This design was run with a modified .lib file in place of the original IHP SG13G2 PDK's. Gate delays, capacitances and power were changed (see the excerpt below), so these are not the results of the original IHP SG13G2. The PDK's .lef, .gds and wire RC files are unchanged.

`src/rtl/memory_controller_pkg.sv`:
```
// -----------------------------------------------------------------------------
// memory_controller_pkg
// Shared constants and types for the three-port arbitrated SRAM front end.
//   C_DATA_WIDTH / C_ADDR_WIDTH / C_DEPTH : default data, address and depth
//   N_DEVICES                             : number of requesting devices (3)
//   dev_idx_t                             : device index (device 1..3 -> 0..2)
//   dev_onehot()                          : index -> one-hot grant/ack vector
// -----------------------------------------------------------------------------
package memory_controller_pkg;

    localparam int C_DATA_WIDTH = 8;
    localparam int C_ADDR_WIDTH = 8;
    localparam int C_DEPTH      = 256;
    localparam int N_DEVICES    = 3;

    typedef enum logic [1:0] {
        DEV_1 = 2'd0,
        DEV_2 = 2'd1,
        DEV_3 = 2'd2
    } dev_idx_t;

    // Convert a device index into its one-hot request/ack position.
    function automatic logic [N_DEVICES-1:0] dev_onehot(input dev_idx_t idx);
        logic [N_DEVICES-1:0] v;
        case (idx)
            DEV_1:   v = 3'b001;
            DEV_2:   v = 3'b010;
            DEV_3:   v = 3'b100;
            default: v = 3'b000;
        endcase
        return v;
    endfunction

endpackage

```
`src/rtl/memory_controller_rr_arbiter3.sv`:
```
// -----------------------------------------------------------------------------
// rr_arbiter3
// Three-way round-robin arbiter. The search starts at the device after the
// last one granted; the last-granted pointer only moves when a grant is made.
// Grant is combinational from the current requests so the top can perform the
// access on the same edge.
// Ports:
//   i_clk    : clock, rising edge
//   i_rst_n  : asynchronous active-low reset (pointer -> device 3)
//   i_req    : request vector, bit i = device i+1
//   o_grant  : one-hot grant, 000 when nothing is requested
// -----------------------------------------------------------------------------
module rr_arbiter3
    import memory_controller_pkg::*;
(
    input  logic                 i_clk,
    input  logic                 i_rst_n,
    input  logic [N_DEVICES-1:0] i_req,
    output logic [N_DEVICES-1:0] o_grant
);

    dev_idx_t r_last;
    dev_idx_t w_next;
    logic     w_found;

    // Rotating priority search starting after the last granted device.
    always_comb begin
        w_next  = r_last;
        w_found = 1'b0;
        case (r_last)
            DEV_1: begin
                if (i_req[1]) begin
                    w_next = DEV_2; w_found = 1'b1;
                end else if (i_req[2]) begin
                    w_next = DEV_3; w_found = 1'b1;
                end else if (i_req[0]) begin
                    w_next = DEV_1; w_found = 1'b1;
                end else begin
                    w_next = r_last; w_found = 1'b0;
                end
            end
            DEV_2: begin
                if (i_req[2]) begin
                    w_next = DEV_3; w_found = 1'b1;
                end else if (i_req[0]) begin
                    w_next = DEV_1; w_found = 1'b1;
                end else if (i_req[1]) begin
                    w_next = DEV_2; w_found = 1'b1;
                end else begin
                    w_next = r_last; w_found = 1'b0;
                end
            end
            // DEV_3 and the unused encoding both restart the order at device 1.
            default: begin
                if (i_req[0]) begin
                    w_next = DEV_1; w_found = 1'b1;
                end else if (i_req[1]) begin
                    w_next = DEV_2; w_found = 1'b1;
                end else if (i_req[2]) begin
                    w_next = DEV_3; w_found = 1'b1;
                end else begin
                    w_next = r_last; w_found = 1'b0;
                end
            end
        endcase
    end

    // Grant vector derived from the search result.
    always_comb begin
        if (w_found) begin
            o_grant = dev_onehot(w_next);
        end else begin
            o_grant = 3'b000;
        end
    end

    // Last-granted pointer; reset to device 3 so device 1 wins first.
    always_ff @(posedge i_clk or negedge i_rst_n) begin
        if (!i_rst_n) begin
            r_last <= DEV_3;
        end else if (w_found) begin
            r_last <= w_next;
        end else begin
            r_last <= r_last;
        end
    end

endmodule

```
`src/rtl/memory_controller.sv`:
```
// -----------------------------------------------------------------------------
// memory_controller
// Three-port round-robin front end to a single-ported DEPTH x DATA_WIDTH SRAM.
// One device is served per clock; its access completes at the grant edge and
// the one-hot ack plus data are valid for the following cycle.
// Ports:
//   clk                  : clock, rising edge
//   reset                : asynchronous active-low reset
//   devices_mem_en       : bit i = device i+1 requests an access
//   device_N_mem_addr    : device N address
//   device_N_mem_di      : device N write data
//   devices_mem_we       : bit i = device i+1 access is a write
//   devices_do_ack       : one-hot, transaction of device i+1 completed
//   mem_do               : read data, or echoed write data, of that transaction
// -----------------------------------------------------------------------------
module memory_controller
    import memory_controller_pkg::*;
#(
    parameter int DATA_WIDTH = C_DATA_WIDTH,
    parameter int ADDR_WIDTH = C_ADDR_WIDTH,
    parameter int DEPTH      = C_DEPTH
) (
    input  logic                  clk,
    input  logic                  reset,
    input  logic [N_DEVICES-1:0]  devices_mem_en,
    input  logic [ADDR_WIDTH-1:0] device_1_mem_addr,
    input  logic [ADDR_WIDTH-1:0] device_2_mem_addr,
    input  logic [ADDR_WIDTH-1:0] device_3_mem_addr,
    input  logic [DATA_WIDTH-1:0] device_1_mem_di,
    input  logic [DATA_WIDTH-1:0] device_2_mem_di,
    input  logic [DATA_WIDTH-1:0] device_3_mem_di,
    input  logic [N_DEVICES-1:0]  devices_mem_we,
    output logic [N_DEVICES-1:0]  devices_do_ack,
    output logic [DATA_WIDTH-1:0] mem_do
);

    logic [N_DEVICES-1:0]  w_grant;
    logic [ADDR_WIDTH-1:0] w_addr;
    logic [DATA_WIDTH-1:0] w_di;
    logic                  w_we;

    logic [DATA_WIDTH-1:0] r_mem [0:DEPTH-1];
    logic [N_DEVICES-1:0]  r_ack;
    logic [DATA_WIDTH-1:0] r_do;

    rr_arbiter3 u_arbiter (
        .i_clk   (clk),
        .i_rst_n (reset),
        .i_req   (devices_mem_en),
        .o_grant (w_grant)
    );

    // Route the granted device's address, data and write strobe to the SRAM.
    always_comb begin
        w_addr = {ADDR_WIDTH{1'b0}};
        w_di   = {DATA_WIDTH{1'b0}};
        w_we   = 1'b0;
        case (w_grant)
            3'b001: begin
                w_addr = device_1_mem_addr;
                w_di   = device_1_mem_di;
                w_we   = devices_mem_we[0];
            end
            3'b010: begin
                w_addr = device_2_mem_addr;
                w_di   = device_2_mem_di;
                w_we   = devices_mem_we[1];
            end
            3'b100: begin
                w_addr = device_3_mem_addr;
                w_di   = device_3_mem_di;
                w_we   = devices_mem_we[2];
            end
            default: begin
                w_addr = {ADDR_WIDTH{1'b0}};
                w_di   = {DATA_WIDTH{1'b0}};
                w_we   = 1'b0;
            end
        endcase
    end

    // SRAM write port; contents are not reset. A write coinciding with an
    // asserted reset is dropped.
    always_ff @(posedge clk) begin
        if (reset && w_we) begin
            r_mem[w_addr] <= w_di;
        end
    end

    // Ack and read-data registers; mem_do holds when nobody is granted.
    always_ff @(posedge clk or negedge reset) begin
        if (!reset) begin
            r_ack <= 3'b000;
            r_do  <= {DATA_WIDTH{1'b0}};
        end else if (|w_grant) begin
            r_ack <= w_grant;
            r_do  <= w_we ? w_di : r_mem[w_addr];
        end else begin
            r_ack <= 3'b000;
            r_do  <= r_do;
        end
    end

    assign devices_do_ack = r_ack;
    assign mem_do         = r_do;

endmodule

```
`config.mk`:
```
export PLATFORM = ihp-sg13g2
export DESIGN_NAME = memory_controller
export DESIGN_NICKNAME = d
export VERILOG_FILES = /design/src/rtl/memory_controller_pkg.sv /design/src/rtl/memory_controller_rr_arbiter3.sv /design/src/rtl/memory_controller.sv
export SDC_FILE = /design/constraint.sdc
export NUM_CORES = 2
export LEC_CHECK = 0
export BUFFER_PORTS_ARGS = -buffer_cell sg13g2_buf_2
export CAP_MARGIN = 30
export CELL_PAD_IN_SITES_DETAIL_PLACEMENT = 0
export CELL_PAD_IN_SITES_GLOBAL_PLACEMENT = 1
export CORE_MARGIN = 22
export CORE_UTILIZATION = 30
export CTS_CLUSTER_DIAMETER = 100
export DETAILED_ROUTE_END_ITERATION = 6
export GPL_TIMING_DRIVEN = 0
export LIB_FILES = /design/modified/sg13g2_stdcell_typ_1p20V_25C.lib
export MAX_ROUTING_LAYER = Metal4
export PLACE_DENSITY = 0.48
export SETUP_SLACK_MARGIN = 0.05
export SLEW_MARGIN = 10
export SYNTH_ARGS = -nofsm -noshare
export SYNTH_HDL_FRONTEND = slang
export SYNTH_HIERARCHICAL = 1
export SYNTH_SLANG_ARGS = --single-unit
```
`constraint.sdc`:
```
create_clock -name clk -period 3 [get_ports clk]
set_clock_uncertainty 0.1 [all_clocks]
set_input_delay 0 -clock clk [delete_from_list [all_inputs] [get_ports clk]]
set_output_delay 0 -clock clk [all_outputs]
set_load 0.02 [all_outputs]
```
`ihp-sg13g2_excerpts/config.mk`:
```
# From ihp-sg13g2/config.mk (excerpt)
# A value set with ?= is a default, which the design's own settings replace.
export DONT_USE_CELLS += \
sg13g2_lgcp_1 \
sg13g2_sighold \
sg13g2_slgcp_1 \
sg13g2_dfrbp_2
export IO_PLACER_V ?= Metal2
export IO_PLACER_H ?= Metal3
export MIN_ROUTING_LAYER    ?= Metal2
export MAX_ROUTING_LAYER    ?= Metal5
```
`ihp-sg13g2_excerpts/tech.lef`:
```
# From ihp-sg13g2/lef/sg13g2_tech.lef (excerpt)
LAYER Metal1
  TYPE ROUTING ;
  DIRECTION HORIZONTAL ;
  PITCH 0.42 ;
  WIDTH 0.16 ;
END Metal1
LAYER Metal2
  TYPE ROUTING ;
  DIRECTION VERTICAL ;
  PITCH 0.48 ;
  WIDTH 0.20 ;
END Metal2
LAYER Metal3
  TYPE ROUTING ;
  DIRECTION HORIZONTAL ;
  PITCH 0.42 ;
  WIDTH 0.20 ;
END Metal3
LAYER Metal4
  TYPE ROUTING ;
  DIRECTION VERTICAL ;
  PITCH 0.48 ;
  WIDTH 0.20 ;
END Metal4
LAYER Metal5
  TYPE ROUTING ;
  DIRECTION HORIZONTAL ;
  PITCH 0.42 ;
  WIDTH 0.20 ;
END Metal5
# From ihp-sg13g2/lef/sg13g2_stdcell.lef (excerpt)
SITE CoreSite
  CLASS CORE ;
  SIZE 0.48 BY 3.78 ;
END CoreSite
```
`ihp-sg13g2_excerpts/setRC.tcl`:
```
# From ihp-sg13g2/setRC.tcl (excerpt)
# kohm/um and pF/um, for estimates until the routed wires are extracted.
set_layer_rc -layer Metal2 -resistance 2.53519E-03 -capacitance 1.69121E-04
set_layer_rc -layer Metal3 -resistance 1.54329E-03 -capacitance 1.82832E-04
set_layer_rc -layer Metal4 -resistance 6.31424E-04 -capacitance 1.66454E-04
set_layer_rc -layer Metal5 -resistance 6.84051E-04 -capacitance 8.57431E-05
set_wire_rc -signal -resistance 2.07259E-03 -capacitance 1.73072E-04
set_wire_rc -clock -resistance 2.48603E-03 -capacitance 1.44812E-04
```
`ihp-sg13g2_excerpts/modified/cells.lib`:
```
/* modified .lib (not the original values) */
/* An excerpt, not the whole library; the values are the modified ones that the flow read. It holds,
   for a selection of cell families, the type with the most instances after synthesis. Some cells of
   the worst setup path after synthesis are included. Some of that path's arcs have their delay
   table, with only the index points near the path's slews and loads. Where several tables fit an
   arc's edges, the slowest sets its delay; tables that set no delay on this path are left out. The
   other tables are samples, cut to their first index points. Other cells, attributes and tables are
   omitted. */
/* /design/modified/sg13g2_stdcell_typ_1p20V_25C.lib (modified) */
library (sg13g2_stdcell_typ_1p20V_25C) {
  delay_model : table_lookup;
  capacitive_load_unit (1,pf);
  leakage_power_unit : "1pW";
  time_unit : "1ns";
  voltage_unit : "1V";
  input_threshold_pct_fall : 50;
  input_threshold_pct_rise : 50;
  nom_voltage : 1.2;
  output_threshold_pct_fall : 50;
  output_threshold_pct_rise : 50;
  slew_lower_threshold_pct_fall : 20;
  slew_lower_threshold_pct_rise : 20;
  slew_upper_threshold_pct_fall : 80;
  slew_upper_threshold_pct_rise : 80;
  power_lut_template (POWER_7x7ds1) {
    variable_1 : input_transition_time;
    variable_2 : total_output_net_capacitance;
  }
  lu_table_template (TIMING_DELAY_7x7ds1) {
    variable_1 : input_net_transition;
    variable_2 : total_output_net_capacitance;
  }
  power_lut_template (passive_POWER_7x1ds1) {
    variable_1 : input_transition_time;
  }
  cell (sg13g2_a21oi_1) {
    area : 9.072;
    cell_leakage_power : 144.241;
    pin (Y) {
      direction : "output";
      function : "!((A1*A2)+B1)";
      max_capacitance : 0.3;
      internal_power () {
        related_pin : "B1";
        rise_power (POWER_7x7ds1) {
          index_1 ("0.0186, 0.0966, 0.174");
          index_2 ("0.001, 0.0234, 0.039");
          values ( \
            "0.00262369, 0.00314717, 0.00309888", \
            "0.00255414, 0.00285601, 0.0029122", \
            "0.00273431, 0.00276645, 0.00283607" \
          );
        }
      }
    }
    pin (A1) {
      direction : "input";
      capacitance : 0.00253169;
      rise_capacitance : 0.00250817;
      fall_capacitance : 0.00255521;
    }
    pin (A2) {
      direction : "input";
      capacitance : 0.00256157;
      rise_capacitance : 0.00260049;
      fall_capacitance : 0.00252265;
    }
    pin (B1) {
      direction : "input";
      capacitance : 0.00241776;
      rise_capacitance : 0.00247699;
      fall_capacitance : 0.00235854;
    }
  }
  cell (sg13g2_a22oi_1) {
    area : 10.8486;
    pin (Y) {
      direction : "output";
      function : "!((A1*A2)+(B1*B2))";
      max_capacitance : 0.3;
      timing () {
        related_pin : "B1";
        timing_sense : negative_unate;
        timing_type : combinational;
        when : "(A1 * !A2)";
        cell_rise (TIMING_DELAY_7x7ds1) {
          index_1 ("0.0186, 0.0966");
          index_2 ("0.001, 0.0234");
          values ( \
            "0.0518811, 0.172249", \
            "0.0797102, 0.204957" \
          );
        }
      }
    }
    pin (A1) {
      direction : "input";
      capacitance : 0.00260703;
      rise_capacitance : 0.00258768;
      fall_capacitance : 0.00262639;
    }
    pin (A2) {
      direction : "input";
      capacitance : 0.00260038;
      rise_capacitance : 0.00264353;
      fall_capacitance : 0.00255724;
    }
    pin (B1) {
      direction : "input";
      capacitance : 0.00255181;
      rise_capacitance : 0.00266704;
      fall_capacitance : 0.00243659;
    }
    pin (B2) {
      direction : "input";
      capacitance : 0.00253293;
      rise_capacitance : 0.00258618;
      fall_capacitance : 0.00247968;
    }
  }
  cell (sg13g2_and2_1) {
    area : 9.072;
    cell_leakage_power : 129.353;
    pin (X) {
      direction : "output";
      function : "(A*B)";
      max_capacitance : 0.3;
      timing () {
        related_pin : "A";
        timing_sense : positive_unate;
        timing_type : combinational;
        cell_rise (TIMING_DELAY_7x7ds1) {
          index_1 ("0.0186, 0.0966");
          index_2 ("0.001, 0.0234, 0.039");
          values ( \
            "0.0404415, 0.0824, 0.109059", \
            "0.0600772, 0.102629, 0.129242" \
          );
        }
      }
    }
    pin (A) {
      direction : "input";
      capacitance : 0.00256799;
      rise_capacitance : 0.00256981;
      fall_capacitance : 0.00256615;
    }
    pin (B) {
      direction : "input";
      capacitance : 0.00256148;
      rise_capacitance : 0.00261539;
      fall_capacitance : 0.00250757;
    }
  }
  cell (sg13g2_buf_4) {
    area : 14.5152;
    cell_leakage_power : 452.054;
    pin (X) {
      direction : "output";
      function : "A";
      max_capacitance : 1.2;
    }
    pin (A) {
      direction : "input";
      capacitance : 0.00310981;
      rise_capacitance : 0.00324173;
      fall_capacitance : 0.00297789;
    }
  }
  cell (sg13g2_buf_8) {
    area : 23.5872;
    pin (X) {
      direction : "output";
      function : "A";
      max_capacitance : 2.4;
      timing () {
        related_pin : "A";
        timing_sense : positive_unate;
        timing_type : combinational;
        cell_rise (TIMING_DELAY_7x7ds1) {
          index_1 ("0.0186, 0.0966");
          index_2 ("0.001, 0.1872");
          values ( \
            "0.0419028, 0.0965332", \
            "0.0702589, 0.125771" \
          );
        }
      }
    }
    pin (A) {
      direction : "input";
      capacitance : 0.00719526;
      rise_capacitance : 0.00731543;
      fall_capacitance : 0.00707508;
    }
  }
  cell (sg13g2_dfrbpq_1) {
    area : 48.9888;
    cell_leakage_power : 719.828;
    pin (Q) {
      direction : "output";
      function : "IQ";
      max_capacitance : 0.3;
      timing () {
        related_pin : "CLK";
        timing_sense : non_unate;
        timing_type : rising_edge;
        cell_fall (TIMING_DELAY_7x7ds1) {
          index_1 ("0.0186, 0.0966, 0.174");
          index_2 ("0.001, 0.0234, 0.039");
          values ( \
            "0.0848568, 0.115015, 0.134052", \
            "0.105542, 0.135769, 0.154882", \
            "0.119447, 0.149659, 0.16875" \
          );
        }
      }
    }
    pin (CLK) {
      direction : "input";
      capacitance : 0.0026312;
      rise_capacitance : 0.00282088;
      fall_capacitance : 0.00240989;
      internal_power () {
        rise_power (passive_POWER_7x1ds1) {
          index_1 ("0.0186, 0.0966, 0.174");
          values ( \
            "0.0086165, 0.00831519, 0.00833578" \
          );
        }
      }
    }
    pin (D) {
      direction : "input";
      capacitance : 0.00134864;
      rise_capacitance : 0.00133905;
      fall_capacitance : 0.00135823;
    }
    pin (RESET_B) {
      direction : "input";
      capacitance : 0.00483233;
      rise_capacitance : 0.00484176;
      fall_capacitance : 0.00482446;
    }
    ff (IQ,IQN) {
      clear : "RESET_B'";
      clocked_on : "CLK";
      next_state : "D";
    }
  }
  cell (sg13g2_inv_1) {
    area : 5.4432;
    cell_leakage_power : 51.0326;
    pin (Y) {
      direction : "output";
      function : "!(A)";
      max_capacitance : 0.3;
      timing () {
        related_pin : "A";
        timing_sense : negative_unate;
        timing_type : combinational;
        cell_rise (TIMING_DELAY_7x7ds1) {
          index_1 ("0.0186, 0.0966, 0.174");
          index_2 ("0.001, 0.0234");
          values ( \
            "0.0162461, 0.0670686", \
            "0.0314684, 0.100629", \
            "0.0390728, 0.127214" \
          );
        }
      }
    }
    pin (A) {
      direction : "input";
      capacitance : 0.00237998;
      rise_capacitance : 0.00242294;
      fall_capacitance : 0.00233704;
    }
  }
  cell (sg13g2_mux2_1) {
    area : 18.144;
    cell_leakage_power : 367.045;
    pin (X) {
      direction : "output";
      function : "(!S*A0)+(S*A1)";
      max_capacitance : 0.3;
      timing () {
        related_pin : "S";
        timing_sense : negative_unate;
        timing_type : combinational;
        when : "(A0 * !A1)";
        cell_fall (TIMING_DELAY_7x7ds1) {
          index_1 ("0.0186, 0.0966, 0.174");
          index_2 ("0.001, 0.0234, 0.039");
          values ( \
            "0.0803921, 0.118717, 0.13967", \
            "0.0997554, 0.138038, 0.159063", \
            "0.112094, 0.150309, 0.17142" \
          );
        }
      }
    }
    pin (A0) {
      direction : "input";
      capacitance : 0.00205761;
      rise_capacitance : 0.00208903;
      fall_capacitance : 0.00202618;
    }
    pin (A1) {
      direction : "input";
      capacitance : 0.00213461;
      rise_capacitance : 0.00216591;
      fall_capacitance : 0.00210332;
    }
    pin (S) {
      direction : "input";
      capacitance : 0.00373723;
      rise_capacitance : 0.00377148;
      fall_capacitance : 0.00370298;
    }
  }
  cell (sg13g2_nand2_1) {
    area : 7.2576;
    cell_leakage_power : 129.181;
    pin (Y) {
      direction : "output";
      function : "!(A*B)";
      max_capacitance : 0.3;
    }
    pin (A) {
      direction : "input";
      capacitance : 0.00317452;
      rise_capacitance : 0.0032204;
      fall_capacitance : 0.00312864;
    }
    pin (B) {
      direction : "input";
      capacitance : 0.00327593;
      rise_capacitance : 0.00340563;
      fall_capacitance : 0.00314622;
    }
  }
  cell (sg13g2_nand3b_1) {
    area : 12.7008;
    pin (Y) {
      direction : "output";
      function : "!(!A_N*B*C)";
      max_capacitance : 0.3;
      timing () {
        related_pin : "C";
        timing_sense : negative_unate;
        timing_type : combinational;
        cell_fall (TIMING_DELAY_7x7ds1) {
          index_1 ("0.0186, 0.0966");
          index_2 ("0.001, 0.0234");
          values ( \
            "0.0337314, 0.109934", \
            "0.0477242, 0.127093" \
          );
        }
      }
    }
    pin (A_N) {
      direction : "input";
      capacitance : 0.00244482;
      rise_capacitance : 0.00247777;
      fall_capacitance : 0.00241185;
    }
    pin (B) {
      direction : "input";
      capacitance : 0.0032704;
      rise_capacitance : 0.00338667;
      fall_capacitance : 0.00315412;
    }
    pin (C) {
      direction : "input";
      capacitance : 0.00328882;
      rise_capacitance : 0.00342227;
      fall_capacitance : 0.00315538;
    }
  }
  cell (sg13g2_nor2_1) {
    area : 7.2576;
    cell_leakage_power : 75.4604;
    pin (Y) {
      direction : "output";
      function : "!(A+B)";
      max_capacitance : 0.3;
      internal_power () {
        related_pin : "B";
        rise_power (POWER_7x7ds1) {
          index_1 ("0.0186, 0.0966, 0.174");
          index_2 ("0.001, 0.0234, 0.039");
          values ( \
            "0.00225438, 0.00267604, 0.00267857", \
            "0.00217019, 0.00242041, 0.00245625", \
            "0.00232571, 0.00239808, 0.0024173" \
          );
        }
      }
    }
    pin (A) {
      direction : "input";
      capacitance : 0.00297987;
      rise_capacitance : 0.00295194;
      fall_capacitance : 0.0030078;
    }
    pin (B) {
      direction : "input";
      capacitance : 0.00286068;
      rise_capacitance : 0.00293291;
      fall_capacitance : 0.00278843;
    }
  }
  cell (sg13g2_nor2b_1) {
    area : 9.072;
    pin (Y) {
      direction : "output";
      function : "!(A+!B_N)";
      max_capacitance : 0.3;
      timing () {
        related_pin : "A";
        timing_sense : negative_unate;
        timing_type : combinational;
        cell_rise (TIMING_DELAY_7x7ds1) {
          index_1 ("0.0186, 0.0966");
          index_2 ("0.001, 0.0234");
          values ( \
            "0.0190739, 0.0907675", \
            "0.0314572, 0.109814" \
          );
        }
      }
    }
    pin (A) {
      direction : "input";
      capacitance : 0.00286501;
      rise_capacitance : 0.00293743;
      fall_capacitance : 0.00279259;
    }
    pin (B_N) {
      direction : "input";
      capacitance : 0.00222061;
      rise_capacitance : 0.00225021;
      fall_capacitance : 0.00219103;
    }
  }
  cell (sg13g2_o21ai_1) {
    area : 9.072;
    cell_leakage_power : 93.7136;
    pin (Y) {
      direction : "output";
      function : "!((A1+A2)*B1)";
      max_capacitance : 0.3;
      timing () {
        related_pin : "A1";
        timing_sense : negative_unate;
        timing_type : combinational;
        cell_rise (TIMING_DELAY_7x7ds1) {
          index_1 ("0.0186, 0.0966");
          index_2 ("0.001, 0.0234");
          values ( \
            "0.0521364, 0.174429", \
            "0.0743717, 0.199705" \
          );
        }
      }
    }
    pin (A1) {
      direction : "input";
      capacitance : 0.00306811;
      rise_capacitance : 0.0031524;
      fall_capacitance : 0.00298382;
    }
    pin (A2) {
      direction : "input";
      capacitance : 0.00303995;
      rise_capacitance : 0.00321006;
      fall_capacitance : 0.00286983;
    }
    pin (B1) {
      direction : "input";
      capacitance : 0.00292076;
      rise_capacitance : 0.00300265;
      fall_capacitance : 0.00283887;
    }
  }
  cell (sg13g2_or4_1) {
    area : 14.5152;
    cell_leakage_power : 171.27;
    pin (X) {
      direction : "output";
      function : "(A+B+C+D)";
      max_capacitance : 0.3;
      timing () {
        related_pin : "B";
        timing_sense : positive_unate;
        timing_type : combinational;
        cell_fall (TIMING_DELAY_7x7ds1) {
          index_1 ("0.0186, 0.0966, 0.174");
          index_2 ("0.001, 0.0234");
          values ( \
            "0.1505, 0.222654", \
            "0.172516, 0.244801", \
            "0.188955, 0.261746" \
          );
        }
      }
    }
    pin (A) {
      direction : "input";
      capacitance : 0.00188913;
      rise_capacitance : 0.00189874;
      fall_capacitance : 0.00187952;
    }
    pin (B) {
      direction : "input";
      capacitance : 0.00182292;
      rise_capacitance : 0.00184854;
      fall_capacitance : 0.0017973;
    }
    pin (C) {
      direction : "input";
      capacitance : 0.001799;
      rise_capacitance : 0.00183622;
      fall_capacitance : 0.0017618;
    }
    pin (D) {
      direction : "input";
      capacitance : 0.00173907;
      rise_capacitance : 0.0018152;
      fall_capacitance : 0.00166295;
    }
  }
  cell (sg13g2_tiehi) {
    area : 7.2576;
    cell_leakage_power : 68.518;
    pin (L_HI) {
      direction : "output";
      function : "1";
    }
  }
}
```
Results with the modified .lib:
Use of the excerpt's cells after synthesis

Cells by type:

| cell                          | count | total area (um^2) |
|---|---|---|
| nor2_1                        | 2101  | 15248.2 |
| dfrbpq_1                      | 2061  | 100965.9 |
| a21oi_1                       | 1870  | 16964.6 |
| mux2_1                        | 569   | 10323.9 |
| nand2_1                       | 503   | 3650.6 |
| buf_4                         | 440   | 6386.7 |
| o21ai_1                       | 345   | 3129.8 |
| a22oi_1                       | 279   | 3026.8 |
| buf_8                         | 171   | 4033.4 |
| and2_1                        | 42    | 381.0 |
| nand3b_1                      | 16    | 203.2 |
| or4_1                         | 7     | 101.6 |
| nor2b_1                       | 7     | 63.5 |
| inv_1                         | 2     | 10.9 |
| tiehi                         | 1     | 7.3 |
| types not in the excerpt (18) | 1054  | 16035.7 |
| all cells                     | 9468  | 180533.1 |

Worst setup path after synthesis, arc by arc

No wires, ideal clock.

Kind: register to register
Launch clock arrival: 0.0000 ns

Arcs:

| cell     | timing arc | edge in and out | slew at the input (ns) | output load (pF) | cell delay (ns) | arrival at the output (ns) |
|---|---|---|---|---|---|---|
| dfrbpq_1 | CLK->Q     | rise->fall      | 0.0000                 | 0.0228           | 0.1092          | 0.1092 |
| a21oi_1  | A1->Y      | fall->rise      | 0.0423                 | 0.0025           | 0.0578          | 0.1671 |
| a21oi_1  | B1->Y      | rise->fall      | 0.0420                 | 0.0028           | 0.0305          | 0.1976 |
| nor2b_1  | A->Y       | fall->rise      | 0.0398                 | 0.0159           | 0.0713          | 0.2689 |
| buf_16   | A->X       | rise->rise      | 0.0806                 | 0.0350           | 0.0695          | 0.3385 |
| buf_8    | A->X       | rise->rise      | 0.0191                 | 0.0298           | 0.0505          | 0.3890 |
| nand3b_1 | C->Y       | rise->fall      | 0.0212                 | 0.0048           | 0.0473          | 0.4363 |
| a21o_1   | A1->X      | fall->fall      | 0.0378                 | 0.0030           | 0.0956          | 0.5319 |
| buf_4    | A->X       | fall->fall      | 0.0251                 | 0.0209           | 0.0596          | 0.5914 |
| nand2_1  | A->Y       | fall->rise      | 0.0233                 | 0.0073           | 0.0238          | 0.6152 |
| buf_8    | A->X       | rise->rise      | 0.0254                 | 0.0362           | 0.0547          | 0.6699 |
| buf_8    | A->X       | rise->rise      | 0.0237                 | 0.0478           | 0.0575          | 0.7274 |
| mux2_1   | S->X       | rise->fall      | 0.0279                 | 0.0024           | 0.0852          | 0.8126 |
| a22oi_1  | B1->Y      | fall->rise      | 0.0194                 | 0.0025           | 0.0603          | 0.8729 |
| a21oi_1  | A1->Y      | rise->fall      | 0.0561                 | 0.0018           | 0.0520          | 0.9248 |
| or4_1    | B->X       | fall->fall      | 0.0350                 | 0.0018           | 0.1577          | 1.0825 |
| or4_1    | B->X       | fall->fall      | 0.0318                 | 0.0030           | 0.1605          | 1.2431 |
| nor4_1   | A->Y       | fall->rise      | 0.0348                 | 0.0024           | 0.0747          | 1.3178 |
| a221oi_1 | B1->Y      | rise->fall      | 0.0574                 | 0.0014           | 0.0573          | 1.3751 |

Arrival time: 1.3751 ns
Required time: 2.8281 ns
Setup slack: 1.4529 ns

Results with the modified .lib:
==> reports/summary.txt <==
Die ar.: 672000 sq um
Final min period: 3.03 ns
Multi-input combinational cell area: 65200 sq um
Final hold violation count: 0
DIE HEIGHT: 820 um
Post-DP Area: 205000 sq um
Fill cells: 37100
Port Buffer Count: 66
Synth top area share: 55.9%
Share of layout cells above drive strength 1: 13.8%
Slew HR: 68.1%
Failing checks: fanout limit, setup timing
Cells on worst reg2reg path: 25
Via density per instance: 7.04
Area delta synth->final: 27.5%
Top cells by count, synth: 2101 x nor2_1, 2061 x dfrbpq_1, 1870 x a21oi_1
Starting Density: 30.0%
RSZ-0062 raised after global routing: true
First-pass GRT wire length: 1160 mm
Final RePlAce weighted congestion: 0.690
DRC Markers: 0
CTS root buffer: buf_16
Tcrit/Tclk final: 101%
FF-to-FF setup slack: -0.03 ns
# H-tree levels: 6
Final WS setup: -0.0262 ns
Setup TNS: -0.0715 ns
DRT iter0 DRCs: 11200
CTS buffer count: 331
Critical path endpoint category: flip-flop
Cells after Synth: 9468
Rows: 205
Crit path max fanout: 7
Vias in the first global route: 85800
Cell taking the most area after synthesis: dfrbpq_1
# Taps: 0
FF-to-FF Start: u_arbiter/r_last[0]$_DFFE_PN0P_
I/O pins: 67
Largest net degree at the start of global routing: 17
Mean Syn Cell Area: 19.1 sq um
CP arrival: 3.21 ns
Clock power frac: 42.6%
Routed vias: 92000
Combinational power share: 18.7%
Synth unique cells: 33
Die width: 820 um
Clock slew at reported path FFs: 0.02 ns
Startpoint class of the critical path: flip-flop
Sequential-to-total area share from yosys stat: 55.9%
Min-delay worst type: flip-flop to flip-flop
Final slew viol count: 0
P_sw: 19.9 mW
# placed instances: 12500
CTS tree: built
CORE AREA: 601000 sq um
Leak: 29700 nW
Synth Register Bits: 2061
Setup CP Type: flip-flop to flip-flop
Status: finished with violations
Drt first pass iters: 6
Final cell count without fillers: 13100
Max-cap violations: 0
CP endpoint: mem_do[2]$_DFFE_PN0P_
CP Data Required Time: 3.19 ns
Int Power: 59.6 mW
Largest cells by area after synthesis: dfrbpq_1 56%, a21oi_1 9.4%, nor2_1 8.4%
Tot GR Track Use: 24.3%
YS warnings: 4
Setup-failing EPs final: 3
Final nets: 13000
Final ANT Viol Nets: 0
Switch share: 25.0%
Clock Tree Buf Depth: 4
Seq pwr share: 38.7%
Top-count cell post-synth: nor2_1
Worst Tran Pin Value: 0.799 ns
Max-fanout violation count: 8
Routed WL: 950 mm
Initial antenna violation count: 89
Ys flop type: dfrbpq_1
Fmax: 0.330 GHz
Design area: 230000 sq um
Place WS: -2.07 ns
Peak VDD IR: 14100 uV
Congestion Overflow GR: 0
Dpl hpwl: 781 mm
# clock sinks: 2061
RR Endpoint: mem_do[2]$_DFFE_PN0P_
WL per Instance: 72.7 um
Final core utilization: 38.3%
Critical Path Start: u_arbiter/r_last[0]$_DFFE_PN0P_
Clock latency on the worst-skew pair: 0.36 ns
Power Density: 345 nW/um^2
Seq. cell area: 101000 sq um
Post-Syn Area: 181000 sq um
-- kinds of logic (layout without fill, tap and decap cells) --
| logic type | Yosys count | in the layout | synth area share (%) |
|---|---|---|---|
| buffers and inverters | 1120 | 2620 | 8.13 |
| AO/OA/AOI/OAI | 2542 | 2542 | 13.2 |
| multiplexers | 787 | 787 | 10.3 |
| AND/OR/NAND/NOR | 2957 | 2957 | 12.4 |
| other | 1 | 2099 | 0.00402 |
| flip-flops | 2061 | 2061 | 55.9 |
-- layout make-up --
cell class / count / share of cell area, %
Timing Repair Buffer: 1098 / 6.14
Clock inverter: 14 / 0.0441
Inverter: 4 / 0.0126
Tie cell: 2048 / 6.46
Sequential cell: 2061 / 43.9
Antenna cell: 51 / 0.121
Buffer: 1113 / 7.34
Clock buffer: 391 / 7.70
Multi-Input combinational cell: 6286 / 28.3
-- how the worst min path moves through the flow --
stage,start,endpoint,slack (ns),cells past startpoint
2_1_floorplan,reset,devices_do_ack[0]$_DFF_PN0_,-0.05,0
3_3_place_gp,devices_mem_en[0],u_arbiter/r_last[0]$_DFFE_PN0P_,0.02,2
3_5_place_dp,devices_mem_en[0],u_arbiter/r_last[0]$_DFFE_PN0P_,0.02,2
4_1_cts,device_3_mem_addr[5],mem_do[1]$_DFFE_PN0P_,0.007,9
5_1_grt,device_1_mem_di[3],r_mem[113][3]$_DFFE_PP_,0.02,5
6_report,r_mem[6][2]$_DFFE_PP_,r_mem[6][2]$_DFFE_PP_,0.06,2
-- metal layers --
metal   routed length (um)  track usage [%]
Metal2              411000             38.3
Metal3              465000             31.3
Metal4               73600             1.46
Metal5                   0                -
-- repair_timing --
item | in CTS | in global routing
hold endpoints to repair | 133 | 3
setup buffers | 109 | 54
pin swaps | 73 | 83
resized for setup | 489 | 260
hold buffers | 29 | 2
setup endpoints to repair | 1418 | 959
-- state kept, by name, summed over array words and instances (netlist names) --
name and flops:
r_mem 2048, mem_do 8, devices_do_ack 3, u_arbiter/r_last 2
-- worst max-delay path, stage by stage, from the launching register on --
cell      delay, ns
dfrbpq_2       0.10
nor2b_1        0.03
o21ai_1        0.07
and2_2         0.14
buf_8          0.08
nor2b_2        0.05
buf_8          0.05
buf_16         0.04
nand3_1        0.05
buf_8          0.07
buf_1          0.09
nand2_1        0.05
nor3_1         0.03
buf_8          0.06
buf_16         0.06
buf_8          0.08
buf_16         0.07
buf_8          0.08
buf_8          0.09
buf_8          0.08
a22oi_1        0.08
nand4_1        0.28
a22oi_1        0.42
nand4_1        0.24
nor4_2         0.25
a221oi_1       0.13
-- cell usage in the layout (no fill, tap or decap), types with 218 or more instances in the layout --
cell type  Yosys  layout
a22oi_1      279     279
buf_8        171     407
buf_2        229     385
o21ai_1      345     345
buf_1        272     855
dfrbpq_1    2061    2059
mux2_1       569     561
nand2_1      503     500
mux4_1       218     218
buf_16         4     504
a21oi_1     1870    1854
nor2_1      2101    2084
tiehi          1    2048
buf_4        440     420
-- stage by stage --
stage	power [mW]	hold slack, ns
after global routing	80.3	0.0225
after floorplan	35.1	-0.0472
after global placement	41.6	0.0206
final	79.5	0.0556
after detailed placement	43.9	0.0224
after CTS	78.2	0.00665
-- power groups by stage --
stage | registers, mW | logic [mW] | clock network (mW)
6_report | 30.8 | 14.9 | 33.8
5_1_grt | 30.8 | 15.1 | 34.5
4_1_cts | 30.7 | 14.0 | 33.4
3_5_place_dp | 30.9 | 13.0 | 0
3_3_place_gp | 30.9 | 10.7 | 0
2_1_floorplan | 30.7 | 4.37 | 0
Power figures use the tool's default switching activity.
